## src/rtl/fifo_enq_arbiter.sv

```systemverilog
// fifo_enq_arbiter
//   Shares the single enq method of a downstream FIFO between two producer
//   clients using round-robin arbitration with bounded bursts. Each beat
//   forwarded downstream is tagged with its source id in the MSB.
//
// Handshake: a client may assert cN_enq__ENA only in a cycle where
//   cN_enq__RDY is high; the beat is accepted in that same cycle. RDY is
//   derived from requests, registered state and out_enq__RDY only, never
//   from any ENA, so there is no combinational ENA->RDY loop. cN_req is a
//   level "I have a beat" and must not depend on cN_enq__RDY.
//
// Ports:
//   CLK, nRST                 clock, synchronous active-low reset
//   cN_req                    client N has a beat pending
//   cN_enq__ENA / cN_enq_v    client N enq fire and payload
//   cN_enq__RDY               client N may fire this cycle
//   out_enq__RDY              downstream FIFO can accept
//   out_enq__ENA / out_enq_v  downstream enq, {source id, payload}
//   count0 / count1           saturating accepted-beat counters
//   err                       sticky protocol-violation flag
module fifo_enq_arbiter #(
  parameter int WIDTH     = 32,
  parameter int MAX_BURST = 4,
  parameter int CNT_W     = 16
) (
  input  logic             CLK,
  input  logic             nRST,
  input  logic             c0_req,
  input  logic             c0_enq__ENA,
  input  logic [WIDTH-1:0] c0_enq_v,
  output logic             c0_enq__RDY,
  input  logic             c1_req,
  input  logic             c1_enq__ENA,
  input  logic [WIDTH-1:0] c1_enq_v,
  output logic             c1_enq__RDY,
  input  logic             out_enq__RDY,
  output logic             out_enq__ENA,
  output logic [WIDTH:0]   out_enq_v,
  output logic [CNT_W-1:0] count0,
  output logic [CNT_W-1:0] count1,
  output logic             err
);

  localparam int BC_W = $clog2(MAX_BURST + 1);

  logic             r_cur;
  logic             r_prio;
  logic [BC_W-1:0]  r_burst_cnt;
  logic [CNT_W-1:0] r_count0;
  logic [CNT_W-1:0] r_count1;
  logic             r_err;

  logic [1:0]       w_req;
  logic             w_grant_valid;
  logic             w_cont;
  logic             w_g;
  logic             w_fire0;
  logic             w_fire1;
  logic             w_viol;

  assign w_req         = {c1_req, c0_req};
  assign w_grant_valid = |w_req;

  // A burst continues only while its owner keeps requesting and has not
  // yet used its MAX_BURST beats; burst_cnt==0 means no burst in progress.
  always_comb begin
    w_cont = 1'b0;
    w_g    = 1'b0;
    if (w_req[r_cur] && (r_burst_cnt != '0) &&
        (r_burst_cnt < BC_W'(MAX_BURST))) begin
      w_cont = 1'b1;
    end
    if (w_cont) begin
      w_g = r_cur;
    end else if (w_req[r_prio]) begin
      w_g = r_prio;
    end else begin
      w_g = ~r_prio;
    end
  end

  assign c0_enq__RDY = out_enq__RDY & w_grant_valid & ~w_g;
  assign c1_enq__RDY = out_enq__RDY & w_grant_valid &  w_g;

  // An ENA without the matching RDY is dropped here, so it never reaches
  // the FIFO or the counters; it only raises the sticky error.
  assign w_fire0 = c0_enq__ENA & c0_enq__RDY;
  assign w_fire1 = c1_enq__ENA & c1_enq__RDY;
  assign w_viol  = (c0_enq__ENA & ~c0_enq__RDY) | (c1_enq__ENA & ~c1_enq__RDY);

  assign out_enq__ENA = w_fire0 | w_fire1;
  assign out_enq_v    = {w_g, (w_g ? c1_enq_v : c0_enq_v)};

  always_ff @(posedge CLK) begin
    if (!nRST) begin
      r_cur       <= 1'b0;
      r_prio      <= 1'b0;
      r_burst_cnt <= '0;
      r_count0    <= '0;
      r_count1    <= '0;
      r_err       <= 1'b0;
    end else begin
      if (w_viol) begin
        r_err <= 1'b1;
      end
      if (out_enq__ENA) begin
        // w_cont implies the grant is the current burst owner.
        if (w_cont) begin
          r_burst_cnt <= r_burst_cnt + BC_W'(1);
        end else begin
          r_cur       <= w_g;
          r_burst_cnt <= BC_W'(1);
        end
        r_prio <= ~w_g;
        if (!w_g && (r_count0 != '1)) begin
          r_count0 <= r_count0 + CNT_W'(1);
        end
        if (w_g && (r_count1 != '1)) begin
          r_count1 <= r_count1 + CNT_W'(1);
        end
      end else if (!w_req[r_cur]) begin
        // Owner dropped its request: the burst is over. A downstream stall
        // with the owner still requesting keeps the burst alive.
        r_burst_cnt <= '0;
      end
    end
  end

  assign count0 = r_count0;
  assign count1 = r_count1;
  assign err    = r_err;

endmodule

```

## config.mk

```make
export PLATFORM = asap7
export DESIGN_NAME = fifo_enq_arbiter
export DESIGN_NICKNAME = d
export VERILOG_FILES = /design/src/rtl/fifo_enq_arbiter.sv
export SDC_FILE = /design/constraint.sdc
export NUM_CORES = 1
export LEC_CHECK = 0
export ABC_AREA = 1
export BUFFER_PORTS_ARGS = -buffer_cell BUFx2_ASAP7_75t_R
export CAP_MARGIN = 20
export CORE_MARGIN = 1.2
export CORE_UTILIZATION = 46
export CORNER = TC
export DETAILED_ROUTE_END_ITERATION = 16
export GPL_ROUTABILITY_DRIVEN = 0
export PLACE_DENSITY_LB_ADDON = 0.1
export SLEW_MARGIN = 20
export SYNTH_ARGS = -nofsm -noshare
export SYNTH_HDL_FRONTEND = slang
export SYNTH_SLANG_ARGS = --single-unit
```

## constraint.sdc

```tcl
# times in ps, capacitances in fF
create_clock -name CLK -period 315 [get_ports CLK]
set_clock_uncertainty 15 [all_clocks]
set_input_delay 63 -clock CLK [delete_from_list [all_inputs] [get_ports CLK]]
set_output_delay 63 -clock CLK [all_outputs]
set_load 1 [all_outputs]
```

==> impl_metrics.env, run 1 <==
export IMPL_area_delta_synth_final_pct=45.5
export IMPL_critPathLaunchType="flip-flop"
export IMPL_period_minus_slack_ps=383
export IMPL_tritoncts="done"
export IMPL_worst_pin_slew_ps=117
export IMPL_cp_num_buf_inv=3
export IMPL_synth_top_area_cell="DFFHQNx1"
export IMPL_fin_ws_ps=-68.3
export IMPL_cp_top_family="flip-flops"
export IMPL_wl_m3_um=504
export IMPL_ys_seq_area_frac=0.253
export IMPL_detail_route_wl_per_cell_um=1.72
export IMPL_n_antenna_cell=0
export IMPL_clockRootBuffer="BUFx2"
export IMPL_start_util=0.479
export IMPL_worstSetupEndpoint="out_enq_v[18]"
export IMPL_regToRegSetupSlack_ps=-41
export IMPL_ir_worst_vdd_mv=3.34
export IMPL_clkSinkCount=38
export IMPL_htreeDepth=2
export IMPL_hp_class="reg -> reg"
export IMPL_grt_pass1_wl_um=1780
export IMPL_relSlewSlack=0.634
export IMPL_syn_inst=383
export IMPL_dr_wl_m4_um=118
export IMPL_cts_max_path_buffers=2
export IMPL_topRoutingLayerUsed="M5"
export IMPL_ys_warn_count=1
export IMPL_path_depth=8
export IMPL_clock_fmax_mhz=2610
export IMPL_period_share=1.22
export IMPL_num_rows=35
export IMPL_r2r_end="count1[10]"
export IMPL_grt_max_degree=33
export IMPL_coreArea_um2=91.3
export IMPL_drtAntennaViolNets=0
export IMPL_fin_tns_setup_ps=-3266
export IMPL_grt_usage=0.0894
export IMPL_layout_nets=640
export IMPL_setup_violations_final=72
export IMPL_cp_required_ps=237
export IMPL_path_cells="NAND2x2 > OAI21x1 > NAND2x2 > AOI21x1 > INVx3 > BUFx12f > AO21x1 > BUFx3"
export IMPL_startpoint="r_cur"
export IMPL_ys_ff_latch=38
export IMPL_synth_top_area_share=0.253
export IMPL_power_density_nw_per_um2=7280
export IMPL_cap_violations=0
export IMPL_crit_type="reg -> out"
export IMPL_hold_viol=0
export IMPL_cts_buffers=5
export IMPL_wirelength_um=1100
export IMPL_first_pass_iters=4
export IMPL_utilization=0.697
export IMPL_violations="setup timing"
export IMPL_crit_fanout=22
export IMPL_fillers=517
export IMPL_synth_area_top_cells="DFFHQNx1, NOR2x1, AND3x1"
export IMPL_synth_cell_types=24
export IMPL_synth_ff_type="DFFHQNx1"
export IMPL_num_vias=3939
export IMPL_outcome="finished, violations left"
export IMPL_overflow=0
export IMPL_clkTransAtPathRegs_ps=37
export IMPL_p_leak_nw=63.7
export IMPL_grt_pass1_vias=3739
export IMPL_synth_most_common_cell="NOR2x1"
export IMPL_dpl_worst_slack_ps=-21.8
export IMPL_crit_top_cell="NAND2x2"
export IMPL_drive_above_1_share=0.491
export IMPL_m2_length_um=439
export IMPL_drc=0
export IMPL_fp_dieW_um=12.1
export IMPL_dp_final_hpwl_um=854
export IMPL_ios=140
export IMPL_slew_violations=0
export IMPL_clock_latency_ps=54
export IMPL_cts_hold_fix_buffers=0
export IMPL_drt_iter0_markers=74
export IMPL_avgSynthCellArea_um2=0.114
export IMPL_cp_end_kind="output port"
export IMPL_seqCellArea_um2=11.1
export IMPL_critPathArrivalTime_ps=305
export IMPL_cp_slowest_cell="DFFHQNx2"
export IMPL_die_y_um=12.1
export IMPL_grt_setup_unrepaired="yes"
export IMPL_multiInputGateArea_um2=30.0
export IMPL_netlist_area_um2=43.7
export IMPL_worst_r2r_startpoint="r_cur"
export IMPL_synthArstFlopShare=0
export IMPL_die_area_um2=148
export IMPL_synth_common_cells="NOR2x1, INVx1, AND3x1"
export IMPL_reg2regPathDepth=11
export IMPL_cpPeakStageDelay_ps=81
export IMPL_portBuffers=139
export IMPL_synthesis_nets=454
export IMPL_via_per_inst=6.15
[through the flow]
stage	cell area (um^2)	hold slack, ps	std cells	total power (W)
2_1_floorplan	44.3	36.9	383	0.000266
3_3_place_gp	58.9	38.1	614	0.000326
3_5_place_dp	58.9	39.6	614	0.000328
4_1_cts	62.7	36.4	633	0.000459
5_1_grt	63.6	37.4	640	0.000478
6_report	63.6	38.1	640	0.000463
[worst min-delay path by stage]
stage                           start    endpoint  slack, ps  cells past startpoint
after floorplan            count0[15]  count0[15]         37                      1
after CTS                 c1_enq__ENA         err         36                      4
after detailed placement   count0[15]  count0[15]         40                      1
after global routing      c1_enq__ENA         err         37                      4
after global placement     count0[15]  count0[15]         38                      1
final                      count0[15]  count0[15]         38                      1
[report_power, final]
group	switching, W	internal [W]	total, W
clock network	0.0000502	0.0000666	0.000117
logic	0.0000878	0.000101	0.000189
registers	0.00000540	0.000152	0.000157
total	0.000143	0.000320	0.000463
[cell families (layout without fill, tap and decap cells)]
| kind of cell | Yosys count | after routing | share of synthesized area |
|---|---|---|---|
| AO/OA/AOI/OAI | 100 | 100 | 0.244 |
| XOR/XNOR | 17 | 17 | 0.0624 |
| buffers and inverters | 70 | 257 | 0.0950 |
| flip-flops | 38 | 38 | 0.253 |
| AND/OR/NAND/NOR | 158 | 158 | 0.345 |
[area by class of cell]
type,count,area share
Timing Repair Buffer,197,0.266
Sequential cell,38,0.174
Inverter,52,0.0378
Multi-Input combinational cell,275,0.472
Clock buffer,8,0.0176
Tap cell,70,0.0321
[state kept, by name, summed over array words and instances, names as in the netlist]
name,count
r_prio,1
count1,16
r_burst_cnt,3
r_cur,1
count0,16
err,1
[layout by cell type (no fill, tap or decap), types with 4 or more instances in the layout]
master and instances:
NAND3x1 7, NOR2x1 42, INVx1 44, BUFx10 4
AND3x1 43, OAI21x1 31, AND2x2 4, BUFx6f 12
DFFHQNx1 37, BUFx3 78, NOR2x2 23, INVx2 7
OA21x2 6, AOI21x1 27, XOR2x2 17, NAND2x2 16
AO21x1 34, NAND2x1 23, BUFx2 108
[layer usage]
metal  track usage  up-vias
M1               -     1602
M2           0.213     2049
M3           0.172      237
M4          0.0273       51
M5          0.0226        0
M6               0        0
M7               0        -
[worst reg2reg max path, stage by stage (launching register included)]
cell and delay (ps):
DFFHQNx2 81, NAND2x1 24, NAND2x1 13, OAI21x1 22, BUFx3 25, BUFx3 17
BUFx6f 14, AOI211x1 32, OAI21x1 35, BUFx10 36, OAI21x1 16, NOR2x1 14
[what timing repair did]
item / CTS / global route
setup buffers: 10 / 9
pin swaps: 13 / 13
endpoints found under the hold margin: 0 / 0
gates resized for setup: 60 / 10
endpoints found under the setup margin: 68 / 72
gates cloned: 2 / 1
Note: power is estimated with default switching activity, not from simulation.
==> inputs of run 2 (changes only) <==
--- a/config.mk
+++ b/config.mk
@@ -5,11 +5,11 @@
 export SDC_FILE = /design/constraint.sdc
 export NUM_CORES = 1
 export LEC_CHECK = 0
-export ABC_AREA = 1
+export ABC_AREA = 0
 export BUFFER_PORTS_ARGS = -buffer_cell BUFx2_ASAP7_75t_R
 export CAP_MARGIN = 20
 export CORE_MARGIN = 1.2
-export CORE_UTILIZATION = 46
+export CORE_UTILIZATION = 44
 export CORNER = TC
 export DETAILED_ROUTE_END_ITERATION = 16
 export GPL_ROUTABILITY_DRIVEN = 0
==> run 2 against run 1 <==
  * The flow still finishes with violations (setup timing)
  * Global-route usage grew 0.38 points
  * Clock power shrank 12%
  * Routed wire length shrank 2.0%
  * Total power shrank 11%
  * Largest power group unchanged
==> impl_metrics.env, run 2 <==
export IMPL_layout_nets=618
export IMPL_cap_violations=0
export IMPL_final_common_cell="BUFx2"
export IMPL_coreArea_um2=85.3
export IMPL_drt_iter0_markers=101
export IMPL_yosys_area_share_simple=0.358
export IMPL_synth_ff_type="DFFHQNx1"
export IMPL_regToRegSetupSlack_ps=-11
export IMPL_synth_area_top_cells="DFFHQNx1, AND3x1, AO21x1"
export IMPL_violations="setup timing"
export IMPL_period_minus_slack_ps=377
export IMPL_fp_dieW_um=11.7
export IMPL_critPathArrivalTime_ps=299
export IMPL_avgSynthCellArea_um2=0.111
export IMPL_synth_compound_area_frac=0.250
export IMPL_period_share=1.20
export IMPL_power_density_nw_per_um2=7050
export IMPL_worst_pin_slew_ps=64.1
export IMPL_hp_start="nRST"
export IMPL_ys_seq_area_frac=0.288
export IMPL_crit_fanout=10
export IMPL_hold_viol=0
export IMPL_start_util=0.451
export IMPL_fillers=536
export IMPL_synthesis_nets=416
export IMPL_wirelength_um=1080
export IMPL_fin_cells=616
export IMPL_layout_common_cells="BUFx2, BUFx3, AND3x1"
export IMPL_utilization=0.684
export IMPL_worst_r2r_startpoint="count1[4]"
export IMPL_synth_common_cells="AND3x1, AO21x1, INVx1"
export IMPL_p_leak_nw=60.4
export IMPL_grt_usage=0.0932
export IMPL_clock_latency_ps=56
export IMPL_path_cells="NAND2x1 > OAI21x1 > AO221x2 > BUFx4f > AND3x1 > AO21x1 > BUFx2"
export IMPL_setup_violations_final=49
export IMPL_die_y_um=11.7
export IMPL_grt_max_degree=22
export IMPL_dp_final_hpwl_um=836
export IMPL_synth_most_common_cell="AND3x1"
export IMPL_syn_inst=345
export IMPL_netlist_area_um2=38.4
export IMPL_dr_wl_m4_um=147
export IMPL_synth_cell_types=28
export IMPL_ys_warn_count=1
export IMPL_placed_cells_incl_taps=589
export IMPL_ys_ff_latch=38
export IMPL_num_rows=34
export IMPL_via_per_inst=6.49
export IMPL_tritoncts="done"
export IMPL_drc=0
export IMPL_ios=140
export IMPL_outcome="finished, violations left"
export IMPL_die_area_um2=138
export IMPL_clockRootBuffer="BUFx2"
export IMPL_min_to="count1[3]"
export IMPL_cp_slowest_cell="DFFHQNx1"
export IMPL_r2r_end="count1[1]"
export IMPL_synth_top_area_share=0.288
export IMPL_cp_required_ps=237
export IMPL_drtAntennaViolNets=0
export IMPL_relSlewSlack=0.800
export IMPL_cpPeakStageDelay_ps=62
export IMPL_overflow=0
export IMPL_reg2regPathDepth=6
export IMPL_area_delta_synth_final_pct=51.7
export IMPL_num_vias=3999
export IMPL_grt_pass1_wl_um=1710
export IMPL_cts_hold_fix_buffers=0
export IMPL_cts_max_path_buffers=2
export IMPL_crit_type="reg -> out"
export IMPL_wl_m3_um=461
export IMPL_drive_above_1_share=0.509
export IMPL_htreeDepth=2
export IMPL_first_pass_iters=4
export IMPL_synth_comb_area_leader="simple AND/OR/NAND/NOR gates"
export IMPL_n_antenna_cell=0
export IMPL_hold_path_depth=2
export IMPL_cts_buffers=5
export IMPL_detail_route_wl_per_cell_um=1.75
export IMPL_grt_setup_unrepaired="yes"
export IMPL_synth_xor_area_frac=0.00835
export IMPL_clock_fmax_mhz=2650
export IMPL_slew_violations=0
export IMPL_clkTransAtPathRegs_ps=40
export IMPL_synthArstFlopShare=0
export IMPL_ir_worst_vdd_mv=2.96
export IMPL_synth_top_area_cell="DFFHQNx1"
export IMPL_grt_pass1_vias=3663
export IMPL_m2_length_um=408
export IMPL_critPathLaunchType="flip-flop"
export IMPL_portBuffers=139
export IMPL_fin_ws_ps=-61.9
export IMPL_hp_class="in -> reg"
export IMPL_clkSinkCount=38
export IMPL_cp_end_kind="output port"
export IMPL_synthAdderAreaFrac=0
run 2: cell types whose count changed after synthesis, moves of 17 or more:
cell     before  now
NAND2x1      32   14
NOR2x1       59   15
OAI21x1      31   10
OR3x1         0   18
XOR2x2       17    0
AOI21x1      27    2
run 2: worst max path at each step:
stage                   start       endpoint  cells after the start
6_report                r_cur  out_enq_v[24]                      7
5_1_grt        r_burst_cnt[2]  out_enq_v[24]                      7
3_3_place_gp           c0_req  out_enq_v[13]                      8
2_1_floorplan       count1[1]      count1[1]                      6
4_1_cts        r_burst_cnt[2]    c0_enq__RDY                      7
3_5_place_dp           c0_req  out_enq_v[13]                      8
run 2: per-layer routing:
layer  GRT usage  vias up  share of wire
M4        0.0308       68           0.14
M5        0.0292        0          0.057
M7             0        -              0
M3         0.171      263           0.43
M2         0.226     2047           0.38
M1             -     1621              -
M6             0        0              0
run 2: report_power, final:
| group | internal, W | switching [W] | total [W] |
|---|---|---|---|
| registers | 0.000145 | 0.00000146 | 0.000146 |
| logic | 0.0000935 | 0.0000682 | 0.000162 |
| clock network | 0.0000520 | 0.0000511 | 0.000103 |
run 2: cell families (layout without fill, tap and decap cells):
| kind of cell | count (synthesis) | in the layout |
|---|---|---|
| flip-flops | 38 | 38 |
| AO/OA/AOI/OAI | 89 | 89 |
| XOR/XNOR | 2 | 2 |
| buffers and inverters | 68 | 270 |
| AND/OR/NAND/NOR | 148 | 149 |
run 2: worst max-delay path: cells and delay by family, from the launching register on:
kind / cells / cell delay, ps
flip-flops: 1 / 61
AND/OR/NAND/NOR: 2 / 45
buffers and inverters: 2 / 50
AO/OA/AOI/OAI: 3 / 88
run 2: stage by stage:
stage               hold WS, ps  setup WS (ps)  TNS [ps]  power [W]  cell area, um^2
CTS                        25.9          -65.3     -2302   0.000405             57.2
global placement           42.0          -32.0     -1280   0.000295             54.7
detailed placement         42.5          -34.3     -1395   0.000296             54.7
finish                     26.3          -61.9     -2198   0.000411             58.3
floorplan                  39.7          -17.3      -451   0.000244             39.4
global route               25.1          -77.4     -2834   0.000424             58.3
run 2: layout make-up:
cell class | count | area [um^2] | share of cell area
multi-input combinational | 240 | 24.1 | 0.414
timing repair buffer | 216 | 18.0 | 0.309
sequential | 38 | 11.1 | 0.190
inverter | 46 | 2.10 | 0.0360
tap | 68 | 1.98 | 0.0340
clock buffer | 7 | 0.875 | 0.0150
clock inverter | 1 | 0.0729 | 0.00125
run 2: what timing repair did:
action,CTS,global route
setup buffers,7,10
setup endpoints to repair,49,55
gates cloned,3,0
resized for setup,32,12
pin swaps,20,18
==> inputs of run 3 (changes only) <==
==> constraint.sdc (replaced) <==
# times in ps, capacitances in fF
create_clock -name CLK -period 315 [get_ports CLK]
set_clock_uncertainty 15 [all_clocks]
set_input_delay 63 -clock CLK [delete_from_list [all_inputs] [get_ports CLK]]
set_output_delay 63 -clock CLK [all_outputs]
set_load 10 [all_outputs]
==> run 3 against run 2 <==
  * The run still ends with setup timing unresolved
  * Critical path type unchanged
  * Global-route usage rose by 0.27 points
  * Largest power group unchanged
  * Sequential power barely moved
  * Die area did not move
  * Worst hold slack improved by 4.6 ps
  * Routed wire length rose by 4.7%
  * Clock power fell by 31%
  * Cell count rose by 0.97%
==> impl_metrics.env, run 3 (synthesis gave the netlist of run 2 again) <==
export IMPL_outcome="finished, violations left"
export IMPL_violations="setup timing"
export IMPL_first_pass_iters=4
export IMPL_cap_violations=0
export IMPL_critPathLaunchType="flip-flop"
export IMPL_start_util=0.451
export IMPL_layout_common_cells="BUFx2, BUFx3, AND3x1"
export IMPL_r2r_end="count1[2]"
export IMPL_drtAntennaViolNets=0
export IMPL_dp_final_hpwl_um=864
export IMPL_grt_pass1_vias=3765
export IMPL_hold_path_depth=2
export IMPL_die_area_um2=138
export IMPL_tritoncts="done"
export IMPL_power_density_nw_per_um2=8230
export IMPL_fillers=445
export IMPL_cp_end_kind="output port"
export IMPL_drc=0
export IMPL_worst_pin_slew_ps=76.3
export IMPL_slew_violations=0
export IMPL_grt_max_degree=35
export IMPL_cp_required_ps=237
export IMPL_p_clk_frac=0.140
export IMPL_drive_above_1_share=0.574
export IMPL_clkSinkCount=38
export IMPL_hp_class="in -> reg"
export IMPL_htreeDepth=2
export IMPL_die_y_um=11.7
export IMPL_wirelength_um=1130
export IMPL_hp_start="nRST"
export IMPL_crit_type="reg -> out"
export IMPL_relSlewSlack=0.761
export IMPL_layout_nets=625
export IMPL_clkTransAtPathRegs_ps=36
export IMPL_min_to="count0[8]"
export IMPL_area_delta_synth_final_pct=60.4
export IMPL_grt_usage=0.0959
export IMPL_final_common_cell="BUFx2"
export IMPL_fin_ws_ps=-78.1
export IMPL_period_share=1.25
export IMPL_grt_setup_unrepaired="yes"
export IMPL_ir_worst_vdd_mv=2.69
export IMPL_detail_route_wl_per_cell_um=1.82
export IMPL_swShare=0.407
export IMPL_crit_fanout=4
export IMPL_fp_dieW_um=11.7
export IMPL_ios=140
export IMPL_n_antenna_cell=0
export IMPL_period_minus_slack_ps=393
export IMPL_total_power_w=0.000507
export IMPL_cts_buffers=5
export IMPL_reg2regPathDepth=8
export IMPL_switchingPower_w=0.000206
export IMPL_setup_violations_final=44
export IMPL_via_per_inst=6.50
export IMPL_coreArea_um2=85.3
export IMPL_clock_latency_ps=54
export IMPL_regToRegSetupSlack_ps=-12
export IMPL_clockRootBuffer="BUFx2"
export IMPL_seqPwrFrac=0.288
export IMPL_p_int_w=0.000301
export IMPL_drt_iter0_markers=101
export IMPL_dpl_worst_slack_ps=-59.2
export IMPL_pwr_share_comb=0.572
export IMPL_num_vias=4046
export IMPL_num_rows=34
export IMPL_p_leak_nw=67.3
export IMPL_hold_viol=0
export IMPL_clock_fmax_mhz=2540
export IMPL_grt_pass1_wl_um=1770
export IMPL_worst_r2r_startpoint="r_burst_cnt[1]"
export IMPL_overflow=0
export IMPL_cts_max_path_buffers=2
export IMPL_portBuffers=139
export IMPL_critPathArrivalTime_ps=315
run 3: changes by cell type in the layout (fill, tap and decap cells not counted), moves of 2 or more:
| cell | change |
|---|---|
| BUFx2 | -10 |
| BUFx12f | +4 |
| INVx2 | -2 |
| BUFx6f | +33 |
| AO21x2 | +32 |
| AO21x1 | -32 |
| BUFx3 | -20 |
run 3: what timing repair did:
action	CTS	global route
pin swaps	9	33
gates cloned	1	2
setup endpoints to repair	47	54
setup buffers	11	8
hold buffers	0	0
resized for setup	60	68
run 3: worst max-delay path, stage by stage, from the launching register on:
cell and delay [ps]:
DFFHQNx1 62, NAND2x1 17, BUFx3 22, OR3x2 46, AND2x2 26, AO221x1 39, NAND2x2 20, INVx4 10
BUFx12f 19
run 3: worst max path at each step:
stage                start  depth (start not counted)  slack, ps       endpoint
floorplan            r_cur                          7        -30  out_enq_v[10]
global placement    c0_req                          8        -53  out_enq_v[10]
detailed placement  c0_req                          8        -59  out_enq_v[19]
CTS                  r_cur                          7        -77  out_enq_v[19]
global route         r_cur                          8        -88   out_enq__ENA
finish               r_cur                          8        -78   out_enq__ENA
run 3: power by group through the flow:
stage | sequential [W] | combinational [W] | clock [W]
floorplan | 0.000154 | 0.000177 | 0
global placement | 0.000153 | 0.000236 | 0
detailed placement | 0.000153 | 0.000237 | 0
CTS | 0.000146 | 0.000260 | 0.0000725
global route | 0.000146 | 0.000298 | 0.0000758
finish | 0.000146 | 0.000290 | 0.0000710
run 3: layer usage:
layer | vias up | global-route usage | wire (um)
M6 | 0 | 0 | 0
M3 | 273 | 0.186 | 496
M1 | 1630 | - | -
M2 | 2101 | 0.229 | 451
M4 | 42 | 0.0340 | 152
M5 | 0 | 0.0189 | 31
M7 | - | 0 | 0
run 3: per-stage QoR:
stage               utilization  setup TNS (ps)  hold WS [ps]  area (um^2)  cells
floorplan                     -           -1045          39.7         39.7    345
global placement          0.653           -2098          42.1         55.7    593
detailed placement        0.653           -2364          43.9         55.7    593
CTS                       0.689           -2718          29.0         58.7    612
global route              0.723           -3050          29.2         61.6    622
finish                    0.723           -2574          30.9         61.6    622
run 3: final cells by class:
cell class              count  area [um^2]  share of cell area
clock buffers               6        0.481             0.00781
clock inverters             1       0.0729             0.00118
inverters                  46         2.11              0.0343
multi-input cells         239         24.4               0.396
flip-flops and latches     38         11.1               0.180
well taps                  68         1.98              0.0322
repair buffers            224         21.5               0.349
